===== src/rtl/bounce_gen.sv =====
// ---------------------------------------------------------------------------
// bounce_gen - switch-bounce emulator.
//
// Turns a clean synchronous level into a noisy switch waveform. Each change of
// clean_in starts a bounce window of BOUNCE_CYCLES clocks. Inside the window,
// noisy_out toggles at pseudo-random intervals of
// MIN_GLITCH + lfsr[GLITCH_BITS-1:0] cycles. When the window ends, noisy_out is
// forced to the commanded level. The LFSR is seeded, so a given seed and
// stimulus always produce the same waveform.
//
// Ports:
//   clock        in   system clock
//   reset        in   synchronous, active-high reset
//   clean_in     in   clean commanded level, synchronous to clock
//   noisy_out    out  emulated bouncing level (registered)
//   busy         out  high while a bounce window is active (registered)
//   bounce_count out  [7:0] toggles in the current/last event; present only
//                     when BOUNCE_GEN_STATS_EN is defined
//
// Optional feature macro: BOUNCE_GEN_STATS_EN (adds bounce_count).
// ---------------------------------------------------------------------------
module bounce_gen #(
    parameter int          BOUNCE_CYCLES = 2000,
    parameter int          MIN_GLITCH    = 8,
    parameter int          GLITCH_BITS   = 4,
    parameter logic [15:0] SEED          = 16'hACE1
) (
    input  logic       clock,
    input  logic       reset,
    input  logic       clean_in,
    output logic       noisy_out,
`ifdef BOUNCE_GEN_STATS_EN
    output logic [7:0] bounce_count,
`endif
    output logic       busy
);

    // An all-zero seed would lock the LFSR, so substitute the default seed.
    localparam logic [15:0] SEED_EFF = (SEED == 16'h0000) ? 16'hACE1 : SEED;
    localparam logic [19:0] WIN_LAST = 20'(BOUNCE_CYCLES - 1);
    localparam logic [8:0]  MIN_SEG  = 9'(MIN_GLITCH);

    typedef enum logic [0:0] {
        ST_IDLE   = 1'b0,
        ST_BOUNCE = 1'b1
    } state_t;

    // One step of the 16-bit right-shifting Galois LFSR, taps 0xB400.
    function automatic logic [15:0] lfsr_step(input logic [15:0] cur);
        lfsr_step = {1'b0, cur[15:1]} ^ (cur[0] ? 16'hB400 : 16'h0000);
    endfunction

    state_t      state_r;
    state_t      state_next_s;
    logic        noisy_r;
    logic        target_r;
    logic        busy_r;
    logic [19:0] window_r;
    logic [8:0]  seg_r;
    logic [15:0] lfsr_r;

    logic        noisy_next_s;
    logic        target_next_s;
    logic [19:0] window_next_s;
    logic [8:0]  seg_next_s;
    logic        change_s;
    logic        win_last_s;
    logic [8:0]  seg_load_s;

    assign change_s   = (clean_in != target_r);
    assign win_last_s = (window_r == WIN_LAST);
    assign seg_load_s = MIN_SEG + 9'(lfsr_r[GLITCH_BITS-1:0]);

    // State and datapath registers; reset takes priority over everything.
    always_ff @(posedge clock) begin
        if (reset) begin
            state_r  <= ST_IDLE;
            noisy_r  <= clean_in;
            target_r <= clean_in;
            busy_r   <= 1'b0;
            window_r <= 20'd0;
            seg_r    <= 9'd0;
            lfsr_r   <= SEED_EFF;
        end else begin
            state_r  <= state_next_s;
            noisy_r  <= noisy_next_s;
            target_r <= target_next_s;
            busy_r   <= (state_next_s == ST_BOUNCE);
            window_r <= window_next_s;
            seg_r    <= seg_next_s;
            lfsr_r   <= lfsr_step(lfsr_r);
        end
    end

    // Next-state logic: a level change always (re)opens the window.
    always_comb begin
        state_next_s = state_r;
        case (state_r)
            ST_IDLE: begin
                if (change_s) begin
                    state_next_s = ST_BOUNCE;
                end else begin
                    state_next_s = ST_IDLE;
                end
            end
            ST_BOUNCE: begin
                if (change_s) begin
                    state_next_s = ST_BOUNCE;
                end else if (win_last_s) begin
                    state_next_s = ST_IDLE;
                end else begin
                    state_next_s = ST_BOUNCE;
                end
            end
            default: state_next_s = ST_IDLE;
        endcase
    end

    // Datapath next values: toggles, segment reloads and the final settle.
    always_comb begin
        noisy_next_s  = noisy_r;
        target_next_s = target_r;
        window_next_s = window_r;
        seg_next_s    = seg_r;
        case (state_r)
            ST_IDLE: begin
                if (change_s) begin
                    target_next_s = clean_in;
                    noisy_next_s  = ~noisy_r;
                    window_next_s = 20'd0;
                    seg_next_s    = seg_load_s;
                end else begin
                    noisy_next_s  = target_r;
                end
            end
            ST_BOUNCE: begin
                if (change_s) begin
                    // Retrigger: restart the window, leave noisy_out alone.
                    target_next_s = clean_in;
                    window_next_s = 20'd0;
                    seg_next_s    = seg_load_s;
                end else if (win_last_s) begin
                    // Settle wins over a coincident segment expiry, which
                    // also makes toggle parity irrelevant.
                    noisy_next_s  = target_r;
                    window_next_s = 20'd0;
                    seg_next_s    = 9'd0;
                end else if (seg_r == 9'd1) begin
                    noisy_next_s  = ~noisy_r;
                    window_next_s = window_r + 20'd1;
                    seg_next_s    = seg_load_s;
                end else begin
                    window_next_s = window_r + 20'd1;
                    seg_next_s    = seg_r - 9'd1;
                end
            end
            default: begin
                noisy_next_s = target_r;
            end
        endcase
    end

`ifdef BOUNCE_GEN_STATS_EN
    logic [7:0] count_r;
    logic       toggle_s;

    // A toggle is any level change made while bouncing and not retriggered.
    always_comb begin
        if ((state_r == ST_BOUNCE) && !change_s) begin
            toggle_s = (noisy_next_s != noisy_r);
        end else begin
            toggle_s = 1'b0;
        end
    end

    // Per-event toggle counter; starts at 1 for the entry toggle, saturates.
    always_ff @(posedge clock) begin
        if (reset) begin
            count_r <= 8'd0;
        end else if (change_s) begin
            count_r <= 8'd1;
        end else if (toggle_s && (count_r != 8'd255)) begin
            count_r <= count_r + 8'd1;
        end else begin
            count_r <= count_r;
        end
    end

    assign bounce_count = count_r;
`endif

    assign noisy_out = noisy_r;
    assign busy      = busy_r;

endmodule


===== config.mk =====
export PLATFORM = ihp-sg13g2
export DESIGN_NAME = bounce_gen
export DESIGN_NICKNAME = d
export VERILOG_FILES = /design/src/rtl/bounce_gen.sv
export SDC_FILE = /design/constraint.sdc
export NUM_CORES = 1
export LEC_CHECK = 0
export BUFFER_PORTS_ARGS = -buffer_cell sg13g2_buf_2
export CORE_ASPECT_RATIO = 0.8
export CORE_MARGIN = 24
export CORE_UTILIZATION = 61
export DETAILED_ROUTE_END_ITERATION = 8
export GPL_ROUTABILITY_DRIVEN = 0
export PLACE_DENSITY = 0.81
export SLEW_MARGIN = 25
export SYNTH_ARGS = -nofsm -noshare
export SYNTH_HDL_FRONTEND = slang
export SYNTH_SLANG_ARGS = --single-unit

===== constraint.sdc =====
create_clock -name clock -period 1.5 [get_ports clock]
set_input_delay 0.075 -clock clock [delete_from_list [all_inputs] [get_ports clock]]
set_output_delay 0.075 -clock clock [all_outputs]
set_load 0.02 [all_outputs]

# Word-level counts from Yosys, hierarchy flattened
# Index checks and enable logic that the tools add are counted.
# Widths: inputs -> output; s select.
[classes] n_addsub=3 eq_ne=6 mux=22 bitwise=3 n_reduce_logical=2
[ops] cell="$mux 20" count=3
[ops] cell="$pmux 20 s2" count=1
[ops] cell="$mux 9" count=4
[ops] cell="$add 20x1->20 const B" count=1
[ops] cell="$eq 20x11->1 const B" count=1
[ops] cell="$pmux 9 s2" count=1
[ops] cell="$mux 16" count=1
[ops] cell="$xor 15x16->16" count=1
[ops] cell="$mux 1" count=10
[ops] cell="$eq 9x1->1 const B" count=1
[ops] cell="$sub 9x1->9 const B" count=1
[ops] cell="$add 4x4->5 const A" count=1
[ops] cell="$ne 4x2->1 const B" count=1
[ops] cell="$pmux 1 s2" count=2
[ops] cell="$ne 3x3->1 const B" count=1
[ops] cell="$ne 2x2->1 const B" count=1
[ops] cell="$not 1->1" count=2
[ops] cell="$reduce_and 2->1" count=1
[ops] cell="$reduce_bool 2->1" count=1
[ops] cell="$ne 1x1->1" count=1
[totals] regBits=48 inputBits=3 out_inout_bits=2 wordCells=42

# Longest topological paths before layout
# Gate-level depths: netlist of run 1.
[depth] ltp_word=6 mapped_depth=6 depth_no_buf=5

# Worst setup path after synthesis of run 1
# OpenSTA, ideal clock, no wires.
[synth_path] path_type="register to register" from="register window_r[1]" to="register seg_r[5]" setup_ps=129 arrival_time_ps=1041 t_required_ps=1371 path_slack_ps=330 stages_incl_launch_ff=7 path_buffers=1 synth_period_minus_slack_ps=1170 cell_sequence="dfrbpq_1 -> and4_1 -> buf_4 -> and4_2 -> nand2_2 -> o21ai_1 -> nor2_1"
[synth_between] elab_chain_len=4
[synth_lines] item="start, declared" line_no="58" rtl="logic [19:0] window_r;"
[synth_lines] item="start signal, assigned" line_no="89" rtl="window_r <= window_next_s;"
[synth_lines] item="$eq 20x11->1" line_no="71" rtl="assign win_last_s = (window_r == WIN_LAST);"
[synth_lines] item="$mux 9" line_no="142" rtl="end else if (win_last_s) begin"
[synth_lines] item="$mux 9" line_no="137" rtl="if (change_s) begin"
[synth_lines] item="$pmux 9 s2" line_no="125" rtl="case (state_r)"
[synth_lines] item="end signal, assigned" line_no="90" rtl="seg_r <= seg_next_s;"
[synth_lines] item="end, declared" line_no="59" rtl="logic [8:0] seg_r;"
# No other way between the ends.
# A chain may end at the register's enable or synchronous reset.

# Worst setup path after layout of run 1
[layout_path] from="register window_r[0]" to="register window_r[4]"
[layout_between] elab_chain_len=4 elab_cells_between_ends=5 cone_classes="1 x add/sub; 1 x eq/ne; 3 x mux"
[layout_lines] item="$add 20x1->20 or $eq 20x11->1 (tied branches)" line_no="150, 153, 71"
[layout_lines] item="$mux 20 *" line_no="142"
[layout_lines] item="$mux 20 *" line_no="137"
[layout_lines] item="$pmux 20 s2 *" line_no="125"
# Mark *: on every way between the ends. The rest lies on a longest branch, timed or not.

==> reports/qor.yml, run 1 <==
cts.sinks: 48
cts_buffers: 9
setup_tns_ps: 0
drtIter0Drc: 83
clkTransAtPathRegs_ps: 50
yosysSeqAreaShare_pct: 53.3
synthesis.instances: 257
crit_required_ps: 1600
drv_fanout: 0
dp_hpwl_mm: 4.83
ys_seq_elements: 48
first_pass_iters: 4
avgSynthCellArea_um2: 17.2
criticalPathCategory: "register to register"
syn_area_um2: 4410
synth_top_area_share_pct: 53.3
cpMaxStageDelayCell: "o21ai_1"
tapCellCount: 0
p_leak_nw: 134
timing.fmax_ghz: 0.715
start_util_pct: 64.6
min_from: "lfsr_r[9]$_SDFF_PP0_"
grt_usage_pct: 5.43
cpPeakStageDelay_ps: 310
antenna_cells: 0
fin_worst_skew_ps: 5.56
clk_path_buf_depth: 2
period_needed_ps: 1400
path_cells: "and4_1 -> and4_2 -> nand2_2 -> o21ai_1 -> nor2_1"
vdd.ir_drop.worst_mv: 4.53
routed.top_layer: "Metal5"
critPathCaptureType: "register"
die-width_um: 143
synthFlopType: "dfrbpq_1"
drv_slew: 0
cp_max_fo: 7
final_nets: 326
drtAntennaViolNets: 0
min_period_over_period_pct: 93.2
finalSetupViolCount: 0
cts_root_buffer: "buf_4"
grt_antenna_before_repair: 0
synth_cell_types: 29
rsz0062_at_grt: "no"
synth_top_area_cell: "dfrbpq_1"
overflow: 0
insertion_delay_ps: 230
pre_cts_ws_ps: 110
hold_path_class: "register to register"
die-height_um: 124
port-buffer-count: 4
setup.worst_path.start_class: "register"
metal4WireLength_um: 173
max_slew.worst_pin.slew_ps: 332
yosys_warnings: 1
detail_route.wl_per_cell_um: 20.0
cap_violations: 0
synth_area_leaders: "dfrbpq_1 (53%), xnor2_1 (5.6%), nor2_1 (5.3%)"
drive_gt1_share_pct: 5.30
grt_pass1_vias: 1977
dieArea_um2: 17700
setup_ws_ps: 102
fin_cells: 321
route.metal3.wl_mm: 3.08
crit_arrival_ps: 1500
area_growth_pct: 12.1
dp_cells: 310
cts_tree: "built"
p_per_area_nw_per_um2: 513
routed_via_density: 5.82
core_area_um2: 6830
grt_start_max_net_pins: 9
grt_pass1_wl_mm: 11.0
status: "complete, no violations"
wl_metal2_mm: 3.16
cts_htree_levels: 3
finalHoldViolCount: 0
wl_mm: 6.43
rows: 19
vias: 1869
io-pin-count: 5
regToRegStartpoint: "window_r[0]$_SDFFE_PP0P_"
crit_start: "window_r[0]$_SDFFE_PP0P_"
max-slew-margin-rel_pct: 86.7
drc: 0
final_util_pct: 72.4
[sequential cells by signal, summed over array words and instances (netlist names)]
register and cells:
seg_r 9, noisy_out 1, busy 1, lfsr_r 16
window_r 20, target_r 1
[Yosys cell counts, types with 2 or more instances]
cell type and n:
a21o_1 2, a21oi_1 19, a22oi_1 4, and2_1 3, and3_1 5, and4_1 4, buf_1 7, dfrbpq_1 48
inv_1 10, mux2_1 2, nand2_1 12, nand3_1 14, nand4_1 12, nor2_1 32, nor2b_1 7, nor3_1 8
nor4_1 6, o21ai_1 17, or2_1 11, xnor2_1 17, xor2_1 9
[cells in the final DEF (no fill, tap or decap), types with 5 or more instances in the layout]
| cell type | Yosys | layout |
|---|---|---|
| dfrbpq_1 | 48 | 48 |
| tiehi | 1 | 48 |
| nor2_1 | 32 | 32 |
| a21oi_1 | 19 | 19 |
| xnor2_1 | 17 | 17 |
| o21ai_1 | 17 | 17 |
| nand3_1 | 14 | 14 |
| nand2_1 | 12 | 12 |
| nand4_1 | 12 | 12 |
| or2_1 | 11 | 11 |
| buf_1 | 7 | 11 |
| inv_1 | 10 | 10 |
| xor2_1 | 9 | 9 |
| buf_4 | 1 | 9 |
| nor3_1 | 8 | 8 |
| nor2b_1 | 7 | 7 |
| nor4_1 | 6 | 6 |
| and3_1 | 5 | 5 |
| buf_2 | 1 | 5 |
[area by class of cell]
cell class | count | area, um2
clock buffers | 9 | 131
inverters | 10 | 54.4
multi-input cells | 188 | 1900
fillers | 332 | 1880
flip-flops and latches | 48 | 2350
repair buffers | 18 | 158
tie cells | 48 | 348
[path summary, 6_finish.rpt]
path / slack [ps] / to / cells past startpoint
max: 100 / window_r[4]$_SDFFE_PP0P_ / 5
min: 260 / lfsr_r[8]$_SDFF_PP0_ / 1
max reg2reg: 100 / window_r[4]$_SDFFE_PP0P_ / 5
min reg2reg: 260 / lfsr_r[8]$_SDFF_PP0_ / 1
[report_power, final]
part,internal [mW],switching (mW),total [mW]
Clock,0.220,0.252,0.472
Sequential,1.79,0.0382,1.82
Combinational,0.0961,0.142,0.238
[worst max-delay path, delay by kind of cell (launching register included)]
kind / cells / cell delay, ps
AO/OA/AOI/OAI: 1 / 310
AND/OR/NAND/NOR: 4 / 700
flip-flops: 1 / 240
[logic make-up (layout without fill, tap and decap cells)]
logic type	after synthesis	count (layout)	share of synthesized area [%]
compound gates	42	42	8.96
xor+xnor	26	26	8.56
buf+inv	20	37	3.46
flops	48	48	53.3
mux	2	2	0.823
other cells	1	48	0.165
simple gates	118	118	24.7
[per-stage QoR]
step	hold WS [ps]	instance area [um2]	power [mW]
after floorplan	158	4750	2.01
after global placement	200	4780	2.07
after detailed placement	207	4780	2.07
after CTS	2.67	4930	2.55
after global routing	276	4940	2.63
final	260	4940	2.54
[per-layer routing]
| layer | global-route usage [%] | up-vias |
|---|---|---|
| Metal1 | - | 1008 |
| Metal2 | 12.6 | 823 |
| Metal3 | 9.44 | 36 |
| Metal4 | 0 | 2 |
| Metal5 | 0 | - |
[timing repair]
action                     in CTS  in global routing
setup buffers                   0                  0
hold buffers                    1                  1
hold endpoints to repair        1                  1
resized for setup               0                  0
setup endpoints to repair       0                  0
No activity file was read; power rests on OpenSTA's default activity.
==> run 2, diff against run 1 <==
--- a/config.mk
+++ b/config.mk
@@ -7,7 +7,7 @@
 export LEC_CHECK = 0
 export BUFFER_PORTS_ARGS = -buffer_cell sg13g2_buf_2
 export CORE_ASPECT_RATIO = 0.8
-export CORE_MARGIN = 24
+export CORE_MARGIN = 22
 export CORE_UTILIZATION = 61
 export DETAILED_ROUTE_END_ITERATION = 8
 export GPL_ROUTABILITY_DRIVEN = 0
==> reports/qor.yml, run 2 (same netlist as run 1, synthesis figures left out) <==
status: "complete, no violations"
period_needed_ps: 1290  # -108 ps
p_leak_nw: 133  # -1.1%
grt_usage_pct: 5.80  # +0.37 points
cts_htree_levels: 3  # unchanged
overflow: 0  # unchanged
drc: 0  # unchanged
fillers: 317  # -4.5%
finalHoldViolCount: 0  # unchanged
cts.sinks: 48  # unchanged
dp_hpwl_mm: 4.85  # +0.39%
largest_register_ffs: 20  # unchanged
port-buffer-count: 4  # unchanged
grt_pass1_wl_mm: 10.9  # -0.72%
die-height_um: 120  # -3.2%
min_period_over_period_pct: 86.0  # -7.2 points
hold_path_class: "input port to register"
drtAntennaViolNets: 0  # unchanged
vdd.ir_drop.worst_mv: 3.59  # -21%
cp_max_fo: 7  # unchanged
placed_area_um2: 4800  # +0.46%
cts_buffers: 9  # unchanged
drv_fanout: 0  # unchanged
reg_top3: "window_r: 20 flops, lfsr_r: 16 flops, seg_r: 9 flops"
rsz0062_at_grt: "no"
cts_resized: 0  # unchanged
area_growth_pct: 12.4
grt_use_metal3_pct: 9.91  # +0.47 points
antenna_cells: 0  # unchanged
core_area_um2: 6790  # -0.50%
comb_power_share_pct: 9.6  # +0.2 points
grt_pass1_vias: 1930  # -2.4%
timing.fmax_ghz: 0.775  # +8.4%
max_slew.worst_pin.slew_ps: 317  # -15.7 ps
setup_tns_ps: 0  # unchanged
start_util_pct: 64.9  # +0.33 points
p_clk_share_pct: 18.8  # +0.2 points
critPathCaptureType: "register"
cpMaxStageDelayCell: "or4_1"
drive_gt1_share_pct: 5.56  # +0.26 points
pwr-share-seq_pct: 71.6  # -0.4 points
cpPeakStageDelay_ps: 300  # about the same
pre_cts_ws_ps: 102  # -8.65 ps
max-slew-margin-rel_pct: 87.4  # +0.63 points
io-pin-count: 5  # unchanged
grt.metal2_usage_pct: 13.8  # +1.2 points
top_register: "window_r"
criticalPathCategory: "register to register"
rows: 19  # unchanged
p_per_area_nw_per_um2: 514  # +0.13%
cp_top_family: "simple AND/OR/NAND/NOR gates"
setup.worst_path.start_class: "register"
finalSetupViolCount: 0  # unchanged
vias: 1897  # +1.5%
setup_ws_ps: 210  # +108 ps
dieArea_um2: 16700  # -5.9%
cap_violations: 0  # unchanged
final_util_pct: 73.0  # +0.58 points
intPower_mw: 2.10  # about the same
cts_tree: "built"
wl_mm: 6.51  # +1.2%
whs_ps: 114  # -147 ps
final_nets: 329  # +0.92%
path_cells: "or4_1 -> nor4_1 -> nand3_1 -> xor2_1 -> nor2_1"
drv_slew: 0  # unchanged
mostFrequentLayoutCells: "dfrbpq_1 (48), tiehi (48), nor2_1 (32)"
fin_worst_skew_ps: 6.22  # +0.654 ps
crit_buf_inv: 0  # unchanged
grt_antenna_before_repair: 0  # unchanged
detail_route.wl_per_cell_um: 20.1  # +0.29%
first_pass_iters: 4  # unchanged
crit_required_ps: 1610  # about the same
crit_arrival_ps: 1400  # -100 ps
routed_via_density: 5.85  # +0.56%
clkTransAtPathRegs_ps: 40  # about the same
drtIter0Drc: 80  # -3.6%
switching_share_pct: 17.4  # +0.32 points
clk_path_buf_depth: 2  # unchanged
die-width_um: 139  # -2.8%
grt.busiest_layer: "Metal2"
insertion_delay_ps: 230  # about the same
finish.instance_area_um2: 4960  # +0.29%
cts_root_buffer: "buf_4"
grt.metal4_usage_pct: 0  # unchanged
grt_start_max_net_pins: 9  # unchanged
tapCellCount: 0  # unchanged
net-switching-power_mw: 0.442  # +2.3%
run 2: per-stage QoR:
step                power, mW  std cells
detailed placement       2.08        313
floorplan                2.01        304
global placement         2.07        313
finish                   2.55        324
CTS                      2.56        323
global route             2.64        324
run 2: worst reg2reg max path: stages, from the launching register on:
cell and delay [ps]:
dfrbpq_1 230, or4_1 300, nor4_1 280, nand3_1 170
xor2_1 130, nor2_1 60
run 2: final cells by class:
| type | count | area, um2 | area share, % |
|---|---|---|---|
| sequential | 48 | 2350 | 47.4 |
| multi-input combinational | 188 | 1900 | 38.3 |
| tie | 48 | 348 | 7.03 |
| timing repair buffer | 21 | 172 | 3.48 |
| clock buffer | 9 | 131 | 2.64 |
| inverter | 10 | 54.4 | 1.10 |
run 2: final timing paths:
path                               from               endpoint  slack (ps)  cells past startpoint
hold / removal                    reset  lfsr_r[10]$_SDFF_PP1_         110                      3
hold reg to reg   lfsr_r[10]$_SDFF_PP1_   lfsr_r[9]$_SDFF_PP0_         260                      1
setup / recovery  seg_r[0]$_SDFFE_PP0P_  seg_r[8]$_SDFFE_PP0P_         210                      5
setup reg to reg  seg_r[0]$_SDFFE_PP0P_  seg_r[8]$_SDFFE_PP0P_         210                      5
run 2: power groups by stage:
stage          Combinational, mW  Sequential (mW)  Clock (mW)
4_1_cts                    0.242             1.82       0.492
2_1_floorplan              0.176             1.84           0
3_5_place_dp               0.239             1.84           0
3_3_place_gp               0.232             1.84           0
5_1_grt                    0.274             1.82       0.537
6_report                   0.245             1.82       0.479
run 2: routing by layer:
layer,vias to the layer above,routed length (um)
Metal1,1011,-
Metal2,828,3090
Metal3,58,3150
Metal4,0,267
Metal5,-,0
run 2: timing repair:
item                       in CTS  in global routing
setup endpoints to repair       0                  7
setup buffers                   0                  1
hold endpoints to repair        1                  0
hold buffers                    1                  0
==> run 3, diff against run 2 <==
--- a/config.mk
+++ b/config.mk
@@ -11,6 +11,7 @@
 export CORE_UTILIZATION = 61
 export DETAILED_ROUTE_END_ITERATION = 8
 export GPL_ROUTABILITY_DRIVEN = 0
+export MAX_ROUTING_LAYER = Metal4
 export PLACE_DENSITY = 0.81
 export SLEW_MARGIN = 25
 export SYNTH_ARGS = -nofsm -noshare
==> reports/qor.yml, run 3 (same netlist as run 1, synthesis figures left out) <==
max-slew-margin-rel_pct: 86.8  # -0.59 points
top_register: "window_r"
overflow: 0  # unchanged
setup_tns_ps: 0  # unchanged
p_leak_nw: 133  # unchanged
cts_tree: "built"
area_growth_pct: 12.4  # unchanged
first_pass_iters: 5  # +1
timing.fmax_ghz: 0.768  # -0.85%
min_period_over_period_pct: 86.8  # +0.74 points
dieArea_um2: 16700  # unchanged
grt_pass1_wl_mm: 10.9  # unchanged
drc: 0  # unchanged
drive_gt1_share_pct: 5.56  # unchanged
mostFrequentLayoutCells: "dfrbpq_1 (48), tiehi (48), nor2_1 (32)"
status: "complete, no violations"
antenna_cells: 0  # unchanged
critPathCaptureType: "register"
max_slew.worst_pin.slew_ps: 331  # +14.7 ps
cap_violations: 0  # unchanged
detail_route.wl_per_cell_um: 20.0  # -0.42%
reg_top3: "window_r: 20 flops, lfsr_r: 16 flops, seg_r: 9 flops"
cts_buffers: 9  # unchanged
cp_max_fo: 7  # unchanged
insertion_delay_ps: 230  # about the same
cts_resized: 0  # unchanged
fin_worst_skew_ps: 6.40  # +0.183 ps
crit_buf_inv: 0  # unchanged
rows: 19  # unchanged
wl_mm: 6.48  # -0.42%
vdd.ir_drop.worst_mv: 3.61  # +0.56%
fillers: 317  # unchanged
cp_top_family: "simple AND/OR/NAND/NOR gates"
drtAntennaViolNets: 0  # unchanged
hold_path_class: "input port to register"
finish.instance_area_um2: 4960  # unchanged
rsz0062_at_grt: "no"
vias: 1906  # +0.47%
path_cells: "or4_1 -> nor4_1 -> nand3_1 -> xor2_1 -> nor2_1"
grt_antenna_before_repair: 0  # unchanged
criticalPathCategory: "register to register"
die-width_um: 139  # unchanged
die-height_um: 120  # unchanged
io-pin-count: 5  # unchanged
setup.worst_path.start_class: "register"
grt_pass1_vias: 1946  # +0.83%
core_area_um2: 6790  # unchanged
finalHoldViolCount: 0  # unchanged
drv_fanout: 0  # unchanged
cts_htree_levels: 3  # unchanged
grt_usage_pct: 8.09  # +2.3 points
dp_hpwl_mm: 4.85  # unchanged
cpPeakStageDelay_ps: 300  # about the same
start_util_pct: 64.9  # unchanged
drv_slew: 0  # unchanged
clk_path_buf_depth: 2  # unchanged
routed_via_density: 5.88  # +0.47%
placed_area_um2: 4800  # unchanged
final_nets: 329  # unchanged
crit_required_ps: 1610  # about the same
finalSetupViolCount: 0  # unchanged
period_needed_ps: 1300  # +11.1 ps
cts.sinks: 48  # unchanged
crit_arrival_ps: 1410  # about the same
drtIter0Drc: 83  # +3.8%
p_per_area_nw_per_um2: 514  # about the same
grt_start_max_net_pins: 9  # unchanged
clkTransAtPathRegs_ps: 40  # about the same
tapCellCount: 0  # unchanged
largest_register_ffs: 20  # unchanged
port-buffer-count: 4  # unchanged
cpMaxStageDelayCell: "or4_1"
cts_root_buffer: "buf_4"
==> run 3: through the flow <==
step	std cells	power (mW)	setup slack, ps	hold slack, ps	util [%]
3_5_place_dp	313	2.08	102	207	70.7
3_3_place_gp	313	2.07	166	201	70.7
5_1_grt	324	2.64	128	102	73.0
4_1_cts	323	2.56	94.2	99.4	72.9
6_report	324	2.55	198	113	73.0
2_1_floorplan	304	2.01	330	158	-
==> run 3: path summary, 6_finish.rpt <==
| kind | start | end | slack [ps] | depth (start not counted) |
|---|---|---|---|---|
| worst max-delay path | seg_r[0]$_SDFFE_PP0P_ | seg_r[8]$_SDFFE_PP0P_ | 200 | 5 |
| worst min-delay path | reset | lfsr_r[10]$_SDFF_PP1_ | 110 | 3 |
| worst max register to register | seg_r[0]$_SDFFE_PP0P_ | seg_r[8]$_SDFFE_PP0P_ | 200 | 5 |
| worst min register to register | lfsr_r[10]$_SDFF_PP1_ | lfsr_r[9]$_SDFF_PP0_ | 260 | 1 |
==> run 3: per-layer routing <==
| layer | up-vias | global-route usage, % | wire length (um) |
|---|---|---|---|
| Metal3 | 46 | 10.1 | 3170 |
| Metal4 | 0 | 0 | 170 |
| Metal2 | 848 | 13.4 | 3140 |
| Metal1 | 1012 | - | - |
| Metal5 | - | - | 0 |
==> run 3: what timing repair did <==
action / CTS / global route
hold endpoints to repair: 1 / 0
setup endpoints to repair: 0 / 7
setup buffers: 0 / 1
hold buffers: 1 / 0
==> run 3: worst min-delay path, delay by kind of cell <==
| family | cells | cell delay, ps |
|---|---|---|
| simple gates | 1 | 50 |
| buf+inv | 2 | 150 |
==> run 3: report_power, final <==
| part | switching [mW] | total (mW) | internal [mW] |
|---|---|---|---|
| logic | 0.150 | 0.248 | 0.0973 |
| clock network | 0.258 | 0.479 | 0.220 |
| registers | 0.0354 | 1.82 | 1.79 |
| total | 0.444 | 2.55 | 2.10 |
==> run 3: layout make-up <==
type / count / area [um2] / share of cell area (%)
inverter: 10 / 54.4 / 1.10
multi-input combinational: 188 / 1900 / 38.3
sequential: 48 / 2350 / 47.4
timing repair buffer: 21 / 172 / 3.48
tie: 48 / 348 / 7.03
clock buffer: 9 / 131 / 2.64
